===== src/rtl/gp_register_pkg.sv =====
// Shared datapath types for loadable register variants and the control unit.
package gp_register_pkg;

  localparam int unsigned FUNSEL_W = 2;

  typedef enum logic [FUNSEL_W-1:0] {
    FS_DEC  = 2'b00,
    FS_INC  = 2'b01,
    FS_LOAD = 2'b10,
    FS_CLR  = 2'b11
  } funsel_t;

endpackage


===== src/rtl/gp_register.sv =====
// N-bit general-purpose register: decrement, increment, parallel load or clear
// on the rising edge when enabled; holds otherwise.
module gp_register
  import gp_register_pkg::*;
#(
  parameter int unsigned N = 8
) (
  input  logic                clk,
  input  logic                rst_n,
  input  logic                enable,
  input  logic [FUNSEL_W-1:0] funsel,
  input  logic [N-1:0]        load,
  output logic [N-1:0]        Q_out
);

  logic [N-1:0] q_next;

  // Next-state select; unknown function codes fall to hold.
  always_comb begin
    q_next = Q_out;
    if (enable) begin
      case (funsel_t'(funsel))
        FS_DEC:  q_next = Q_out - N'(1);
        FS_INC:  q_next = Q_out + N'(1);
        FS_LOAD: q_next = load;
        FS_CLR:  q_next = '0;
        default: q_next = Q_out;
      endcase
    end
  end

  always_ff @(posedge clk or negedge rst_n) begin
    if (!rst_n) begin
      Q_out <= '0;
    end else begin
      Q_out <= q_next;
    end
  end

endmodule


===== config.mk =====
export PLATFORM = asap7
export DESIGN_NAME = gp_register
export DESIGN_NICKNAME = d
export VERILOG_FILES = /design/src/rtl/gp_register_pkg.sv /design/src/rtl/gp_register.sv
export SDC_FILE = /design/constraint.sdc
export NUM_CORES = 1
export LEC_CHECK = 0
export ABC_CLOCK_PERIOD_IN_PS = 200
export BUFFER_PORTS_ARGS = -buffer_cell BUFx2_ASAP7_75t_R
export CELL_PAD_IN_SITES_DETAIL_PLACEMENT = 0
export CELL_PAD_IN_SITES_GLOBAL_PLACEMENT = 1
export CORE_ASPECT_RATIO = 1.5
export CORE_MARGIN = 0.75
export CORE_UTILIZATION = 37
export CORNER = BC
export DETAILED_ROUTE_END_ITERATION = 10
export PLACE_DENSITY = 0.78
export SYNTH_ARGS = -nofsm -noshare
export SYNTH_HDL_FRONTEND = slang
export SYNTH_SLANG_ARGS = --single-unit

===== constraint.sdc =====
# times in ps, capacitances in fF
create_clock -name clk -period 200 [get_ports clk]
set_input_delay 10 -clock clk [delete_from_list [all_inputs] [get_ports clk]]
set_output_delay 10 -clock clk [all_outputs]
set_load 2 [all_outputs]

# Word level (Yosys, flattened, before mapping)

Cells that the tools add are included.

Add/subtract/negate cells: 2
Multiply operators: 0
Div/mod/pow operators: 0
Order comparisons: 0
Eq/ne operators: 3
Shifts and indexed selects: 0
Multiplexer cells: 1
Bitwise operators: 0
Reductions and logical operators: 1

Operators with widths:

| operator              | count |
|---|---|
| $pmux W8 S4           | 1 |
| $add A8 B1 Y8 const B | 1 |
| $sub A8 B1 Y8 const B | 1 |
| $eq A2 B2 Y1 const B  | 2 |
| $eq A2 B1 Y1 const B  | 1 |
| $logic_not A2 Y1      | 1 |

Bits in registers: 8
Latch bits: 0
Bits in writable memories: 0
Bits in read-only memories: 0
Memories kept: 0

# Depth between registers and ports, before layout

Gate-level depths: netlist of the first run.

Depth after elaboration: 2
Mapped depth: 11
Depth with buffers taken out: 9

# Worst setup path before layout of the first run

OpenSTA, ideal clock, no wires.

Kind: flip-flop to flip-flop
Start: register Q_out[0]
End: register Q_out[6]
Setup time: 14.8 ps
Arrival time: 223.0 ps
Path slack: -37.8 ps
Stages on the path, launching flop included: 9
Buffers on the path: 0
Period minus slack after synthesis: 237.8 ps
Cell sequence: DFFASRHQNx1 > INVx1 > FAx1 > AND4x2 > AO21x1 > AO32x1 > XNOR2x1 > OR4x1 > AND3x1

Word-level cells in the longest chain between the ends: 2

Ends and longest elaborated chain:

| element                                        | line                                 | text |
|---|---|---|
| start, declared                                | gp_register.sv:13                    | `output logic [N-1:0] Q_out` |
| start signal, assigned                         | gp_register.sv:36                    | `Q_out <= q_next;` |
| $add A8 B1 Y8 or $sub A8 B1 Y8 (tied branches) | gp_register.sv:24, gp_register.sv:23 |  |
| $pmux W8 S4 (*)                                | gp_register.sv:22                    | `case (funsel_t'(funsel))` |

Mark *: on every way between the ends. The rest lies on a longest branch, timed or not.
A chain may end at the register's enable or synchronous reset.

# Final worst setup path of the first run

Start: register Q_out[0]
End: register Q_out[4]

Same word-level chain as after synthesis.

==> results of run 1 <==
==> critical path, stage by stage, from the launching register on <==
cell and delay (ps):
DFFASRHQNx1 45, INVx2 12, FAx1 25, BUFx3 20, AND4x2 25, AO21x1 13
XNOR2x2 21, AO221x1 17, OA21x2 16
==> synth_stat cells, drive strengths merged, types with 2 or more instances <==
library cell  instances
XNOR2                 4
NOR2                  3
OR3                   4
OR4                   4
AO21                  9
INV                  14
DFFASRHQN             8
NAND2                 4
OA21                  5
AO221                 3
OA211                 3
AND4                  5
AND3                  6
BUF                   9
AND2                  2
==> logic make-up (layout without fill, tap and decap cells) <==
logic type	after synthesis	in the layout	share of synthesized area
other	1	8	0.00378
adder cells (fa/ha/maj)	1	1	0.0177
AO/OA/AOI/OAI	24	24	0.228
AND/OR/NAND/NOR	31	31	0.266
flip-flops	8	8	0.262
XOR/XNOR	5	5	0.0719
buffers and inverters	23	57	0.150
==> path summary, 6_finish.rpt <==
| path | endpoint | start | slack (ps) | depth (start not counted) |
|---|---|---|---|---|
| setup / recovery | Q_out[4] | Q_out[0] | -8 | 8 |
| hold / removal | Q_out[2] | rst_n | 0.9 | 3 |
| setup reg to reg | Q_out[4] | Q_out[0] | -8 | 8 |
| hold reg to reg | Q_out[6] | Q_out[6] | 56 | 2 |
| max in group asynchronous | Q_out[4] | rst_n | 186 | 3 |
| min in group clk | Q_out[2] | load[2] | 5 | 4 |
==> power groups by stage <==
stage                     Clock [mW]  Sequential, mW  Combinational, mW
final                         0.0429          0.0848              0.172
after global routing          0.0450          0.0861              0.179
after CTS                     0.0424          0.0852              0.160
after detailed placement           0          0.0863              0.156
after global placement             0          0.0860              0.155
after floorplan                    0          0.0787              0.135
==> repair_timing <==
item / CTS / global route
pin swaps: 1 / 3
hold buffers: 2 / 0
endpoints found under the hold margin: 8 / 0
setup endpoints to repair: 3 / 4
gates cloned: 0 / 0
setup buffers: 1 / 6
==> per-layer routing <==
metal / part of all wire / vias to the layer above / track usage
M6: 0 / 0 / 0
M2: 0.34 / 556 / 0.132
M3: 0.53 / 62 / 0.147
M7: 0 / - / 0
M1: - / 396 / -
M4: 0.068 / 17 / 0.0131
M5: 0.053 / 0 / 0.0374
==> area by class of cell <==
type	instances	area, um^2	share of cell area
clock buffer	3	0.219	0.0140
inverter	14	0.671	0.0428
multi-input combinational	61	6.75	0.431
sequential	8	3.03	0.194
tap	50	1.46	0.0931
tie	8	0.350	0.0223
timing repair buffer	40	3.18	0.203
==> stage by stage <==
stage | instance area (um^2) | worst slack, ps
floorplan | 11.9 | -28.1
global placement | 14.7 | -3.84
detailed placement | 14.7 | -5.35
CTS | 15.1 | -7.62
global route | 15.7 | -13.2
finish | 15.7 | -7.59
==> results.cfg, run 1 <==
[clock_tree]
cts_root_buffer = BUFx2
cts_tree = built
clkSlewWorstSetupHoldPaths_ps = 13
post_cts_resized = 0
cts_sinks = 8
cts_buffers = 3
clock_latency_ps = 29
cts.path.max_buffers = 2
cts_max_level = 1

[routing]
dr.pass1.iters = 3
postRouteAntennaNets = 0
routed_wl_um = 264
route.m4.wl_um = 18
wl_m2_um = 91
drt_iter0_markers = 22
wire_per_inst_um = 1.43
wl_m3_um = 140
vias = 1031
drt-vias-per-instance = 5.60
drc_errors = 0

[synth]
postSynthRegisterBits = 8
ys.flop_type = DFFASRHQNx1
yosysTopAreaCellShare = 0.262
seq_area_frac_synth = 0.262
syn_inst = 93
syn_area_per_cell_um2 = 0.124
yosysTopAreaCell = DFFASRHQNx1
synth_cell_type_count = 34
yosysWarnings = 1
synthesis.area_um2 = 11.6
synth-async-reset-ratio = 1.00
ys_top_cells_by_area = DFFASRHQNx1, AO21x1, BUFx6f, INVx1, OA21x2

[setup_path]
crit_path_max_fanout = 3
arrival_ps = 223
end_kind = flip-flop
worstSetupPathType = reg -> reg
cp-start-kind = flip-flop
worstPathRequired_ps = 216

[layout]
largest_register_ff_count = 8
utilization = 0.511
nNetsFinal = 150
fillers = 179
regMostFlops = Q_out
mostFrequentLayoutCell = BUFx2
diodes = 0
drive_gt1_frac = 0.493
layout_common_cells = BUFx2, BUFx3, INVx1
area_growth_pct = 35.4
layoutNonFillerInstCount = 184
largestRegisters = Q_out (8)

[timing]
hold_violations = 0
report.final.slew_viol_count = 0
setup_viol = 3
post-route-period-util = 1.04
timing.hold.ws_ps = 0.881
min_period_ps = 208
tightest_slew_ps = 51.3
rsz0062_at_grt = true
fmax_ghz = 4.82
max-slew-margin-rel = 0.840
finalWorstSetupSlack_ps = -7.59
finalClockSkew_ps = 1.84
fin_tns_setup_ps = -19.2

[pwr]
pwr-share-comb = 0.574
switching_share = 0.386
intPower_mw = 0.184
p_per_area_nw_per_um2 = 19100
p_seq_frac = 0.283
clockPowerShare = 0.143
power_mw = 0.300
ir_drop_mv = 3.76
power_switching_mw = 0.116
power.leakage_nw = 8.18

[min_path]
hold_path_class = in -> async

[run_status]
status = finished, violations left
violations = setup timing

[placement]
portBuffers = 20
globalplace.congestion = 0.487
placed_cells = 172
hpwl_um = 205

[floorplan]
fp.dieArea_um2 = 50.6
ios = 21
die_w_um = 6.06
start_util = 0.378
fp.coreArea_um2 = 30.6
die_h_um = 8.35
rows = 25

[global_routing]
grt-ovfl-total = 0
grt_pass1_vias = 988
grt_first_pass_wirelength_um = 421
grt_usage = 0.0681
grt_max_degree = 15

[job]
maxCapViolCount = 0
(Power assumes the default switching activity.)
==> run 2: changes to the inputs <==
- ABC_CLOCK_PERIOD_IN_PS: 200 -> 220
- CORE_UTILIZATION: 37 -> 41
- PLACE_DENSITY: 0.78 -> 0.82
- clock period: 200 -> 220 ps (I/O delays scaled with it)
==> run 2 against run 1 <==
  * The run now ends clean
  * Sequential cell count is the same
  * Setup slack gained 19 ps
  * Non-clock buffer count decreased by 10
  * Die area shrank 7.7%
==> results.cfg, run 2 (same netlist as run 1, synthesis figures left out) <==
[run_status]
status = finished clean

[setup_path]
r2r-start = Q_out[1]
cp.depth = 8
worstSetupPathType = reg -> reg
crit_buf_inv = 2
cp-start-kind = flip-flop
worstReg2RegEnd = Q_out[4]
path_delay_family = compound AO/OA/AOI/OAI gates
path_cells = INVx2 -> FAx1 -> BUFx3 -> AND4x2 -> AO21x1 -> XNOR2x2 -> AO221x1 -> OA21x2
r2r_cells = 8
crit_path_max_fanout = 3
arrival_ps = 223
worstPathRequired_ps = 235
crit_path_end = Q_out[4]
critPathLaunch = Q_out[1]
worst-r2r-setup-slack_ps = 12
slowest_delay_ps = 46
worst_path_max_delay_cell = DFFASRHQNx1
end_kind = flip-flop

[placement]
hpwl_um = 197
globalplace.congestion = 0.494
post_dp_cell_area_um2 = 14.3
dp_slack_ps = 14.7
portBuffers = 20

[pwr]
p_per_area_nw_per_um2 = 17300
power.leakage_nw = 7.54
ir_drop_mv = 5.58
power_mw = 0.254

[routing]
drc_errors = 0
drt_iter0_markers = 18
drt-vias-per-instance = 5.93
dr.pass1.iters = 5
vias = 1008
routed_wl_um = 249
postRouteAntennaNets = 0
wire_per_inst_um = 1.46

[layout]
regMostFlops = Q_out
mostFrequentLayoutCell = BUFx2
diodes = 0
fillers = 181
layout_common_cells = BUFx2, INVx1
area_growth_pct = 26.9
drive_gt1_frac = 0.452
seqCellArea_um2 = 3.03
nNetsFinal = 140
largest_register_ff_count = 8
final_area_um2 = 14.7
largestRegisters = Q_out (8)
multi_input_area_um2 = 6.75

[timing]
fmax_ghz = 4.80
tightest_slew_ps = 57.8
finalClockSkew_ps = 1.43
max-slew-margin-rel = 0.819
post-route-period-util = 0.946
setup_viol = 0
fin_tns_setup_ps = 0
hold_violations = 0
finalWorstSetupSlack_ps = 11.9
report.final.slew_viol_count = 0
min_period_ps = 208
rsz0062_at_grt = false

[global_routing]
grt-ovfl-total = 0
grt_pass1_vias = 1006
grt_max_degree = 15
grt_first_pass_wirelength_um = 428
grt_usage = 0.0710

[clock_tree]
post_cts_resized = 0
cts_max_level = 1
cts_sinks = 8
clock_latency_ps = 28
clkSlewWorstSetupHoldPaths_ps = 13
cts.path.max_buffers = 2
post-cts-setup-buffers = 0
cts_root_buffer = BUFx2
cts_buffers = 3
cts_tree = built
holdBufCountCts = 2

[floorplan]
rows = 23
fp.dieArea_um2 = 46.7
die_w_um = 5.84
start_util = 0.431
fp.coreArea_um2 = 26.8
die_h_um = 8.00
ios = 21

[min_path]
hold_path_class = in -> async

[job]
maxCapViolCount = 0
-- run 2: changes by cell type in the layout (fill, tap and decap cells not counted), sizes merged --
cell,change
BUF,-10
-- run 2: how the worst min path moves through the flow --
stage          start  endpoint  slack (ps)  cells past startpoint
2_1_floorplan  rst_n  Q_out[0]          -6                      0
3_3_place_gp   rst_n  Q_out[6]          16                      1
3_5_place_dp   rst_n  Q_out[6]          16                      1
4_1_cts        rst_n  Q_out[6]           3                      3
5_1_grt        rst_n  Q_out[6]           4                      3
6_report       rst_n  Q_out[6]           2                      3
-- run 2: layout make-up --
class | count | share of cell area
Sequential cell | 8 | 0.207
Multi-Input combinational cell | 61 | 0.460
Tap cell | 46 | 0.0915
Timing Repair Buffer | 30 | 0.157
Tie cell | 8 | 0.0239
Clock buffer | 3 | 0.0149
Inverter | 14 | 0.0457
-- run 2: where the power goes --
part / internal, mW / switching (mW) / leakage [nW]
logic: 0.0728 / 0.0648 / 6.46
registers: 0.0627 / 0.0154 / 0.945
clock network: 0.0183 / 0.0203 / 0.130
total: 0.154 / 0.100 / 7.54
-- run 2: layer usage --
metal	vias to the layer above	wire length (um)	GRT usage
M1	377	-	-
M2	538	79	0.135
M3	78	132	0.158
M4	15	22	0.00817
M5	0	14	0.0404
M6	0	0	0
M7	-	0	0
-- run 2: tightest hold or removal path: stages --
cell	delay, ps
BUFx2	10
BUFx2	11
BUFx2	21
-- run 2: per-stage QoR --
step           cells  hold WS, ps   util
2_1_floorplan    100        -5.90      -
3_3_place_gp     165         15.8  0.533
3_5_place_dp     165         15.9  0.533
4_1_cts          170         2.98  0.547
5_1_grt          170         4.21  0.547
6_report         170         2.36  0.547
==> run 3: changes to the inputs <==
- ABC_AREA: unset -> 1
- CORE_UTILIZATION: 41 -> 43
- PLACE_DENSITY: 0.82 -> 0.83
==> run 3 against run 2 <==
  * Setup slack improved by 14 ps
  * Count of clock-buffer cells in the layout did not move
  * Final cell count rose by 15%
==> results.cfg, run 3 <==
[clock_tree]
cts_max_level = 1
cts_buffers = 3
cts_sinks = 8
cts_root_buffer = BUFx2
cts.path.max_buffers = 2
clkSlewWorstSetupHoldPaths_ps = 12
clock_latency_ps = 28
cts_tree = built

[placement]
portBuffers = 20
placed_cells = 184
post_dp_cell_area_um2 = 16.7
globalplace.congestion = 0.531
hpwl_um = 229

[synth]
syn_area_per_cell_um2 = 0.127
yosysWarnings = 1
ys_top_cells_by_area = DFFASRHQNx1, NAND3x1, AOI21x1, OAI21x1, NAND2x2
ys.flop_type = DFFASRHQNx1
yosysTopAreaCell = DFFASRHQNx1
synth_cell_type_count = 23
yosysTopAreaCellShare = 0.221
postSynthRegisterBits = 8
seq_area_frac_synth = 0.221
synth_common_cells = AOI21x1, INVx1, NAND3x1, OAI21x1, NAND2x1
synthesis.area_um2 = 13.7
synth-async-reset-ratio = 1.00
syn_inst = 108

[routing]
routed_wl_um = 272
vias = 1058
wire_per_inst_um = 1.39
drc_errors = 0
postRouteAntennaNets = 0
drt_iter0_markers = 8
drt-vias-per-instance = 5.43
dr.pass1.iters = 2

[timing]
fin_tns_setup_ps = 0
report.final.slew_viol_count = 0
tightest_slew_ps = 62.5
hold_violations = 0
post-route-period-util = 0.883
finalClockSkew_ps = 1.37
max-slew-margin-rel = 0.805
setup_viol = 0
rsz0062_at_grt = false
fmax_ghz = 5.15
min_period_ps = 194

[layout]
nNetsFinal = 161
final_area_um2 = 17.5
largest_register_ff_count = 8
area_growth_pct = 27.1
diodes = 0
drive_gt1_frac = 0.366
largestRegisters = Q_out (8)
layout_common_cells = BUFx2, INVx1, AOI21x1
regMostFlops = Q_out
layoutNonFillerInstCount = 195
mostFrequentLayoutCell = BUFx2

[min_path]
hold_path_class = in -> reg

[global_routing]
grt_usage = 0.0758
grt-ovfl-total = 0
grt_pass1_vias = 1104
grt_max_degree = 11
grt_first_pass_wirelength_um = 469

[floorplan]
start_util = 0.443
fp.dieArea_um2 = 51.5
rows = 25
ios = 21
fp.coreArea_um2 = 31.0
die_h_um = 8.42
die_w_um = 6.11

[job]
maxCapViolCount = 0

[pwr]
p_per_area_nw_per_um2 = 15400
ir_drop_mv = 3.82
power.leakage_nw = 8.49

[setup_path]
cp-start-kind = flip-flop
end_kind = flip-flop
worstSetupPathType = reg -> reg
arrival_ps = 210
worstPathRequired_ps = 236
crit_path_max_fanout = 4

[run_status]
status = finished clean
-- run 3: critical path, stage by stage, from the launching register on --
cell         delay [ps]
DFFASRHQNx1          49
INVx1                23
FAx1                 22
AOI21x1              26
NAND2x2              13
NAND2x2              11
OAI21x1               9
AOI21x1              10
OA21x2               16
-- run 3: final cells by class --
class                           instances  area [um^2]
Clock buffer                            3        0.219
Fill cell                             189         13.5
Inverter                               20         1.14
Multi-Input combinational cell         76         9.04
Sequential cell                         8         3.03
Tap cell                               50         1.46
Tie cell                                8        0.350
Timing Repair Buffer                   30         2.22
-- run 3: final timing paths --
check / start / endpoint / slack [ps] / cells past startpoint
max: Q_out[0] / Q_out[4] / 26 / 8
min: enable / Q_out[6] / 2 / 3
max reg2reg: Q_out[0] / Q_out[4] / 26 / 8
min reg2reg: Q_out[1] / Q_out[1] / 40 / 1
max in group asynchronous: rst_n / Q_out[0] / 206 / 3
min in group asynchronous: rst_n / Q_out[7] / 3 / 3
-- run 3: stage by stage --
| stage | hold slack [ps] | worst slack [ps] | util | power, mW |
|---|---|---|---|---|
| final | 1.89 | 25.8 | 0.563 | 0.268 |
| after global routing | 1.44 | 17.4 | 0.563 | 0.281 |
| after CTS | 1.57 | 24.7 | 0.563 | 0.270 |
| after detailed placement | 15.9 | 26.0 | 0.537 | 0.229 |
| after global placement | 15.8 | 28.9 | 0.537 | 0.227 |
| after floorplan | -5.90 | 33.3 | - | 0.203 |
-- run 3: power by group --
part / internal (mW) / switching (mW)
combinational: 0.0587 / 0.0998
sequential: 0.0589 / 0.0123
clock: 0.0183 / 0.0202
-- run 3: metal layers --
layer  routed length [um]  GRT usage  part of all wire  up-vias
M1                      -          -                 -      416
M2                     88      0.137              0.32      575
M3                    154      0.180              0.57       49
M4                     17     0.0165             0.063       18
M5                     12     0.0284             0.044        0
M6                      0          0                 0        0
M7                      0          0                 0        -
-- run 3: cell families after synthesis --
| kind of cell | count (synthesis) | share of synthesized area |
|---|---|---|
| and+or+nand+nor | 38 | 0.333 |
| AOI/OAI and AO/OA | 36 | 0.298 |
| buffers and inverters | 23 | 0.118 |
| DFF | 8 | 0.221 |
| xor gates and xnor gates | 1 | 0.0117 |
| adders and majority gates | 1 | 0.0149 |
| other | 1 | 0.00318 |
-- run 3: repair_timing --
action	4_1_cts	5_1_grt
gates resized for setup	0	0
setup endpoints to repair	0	0
setup buffers	0	0
hold buffers	8	0
endpoints found under the hold margin	14	0
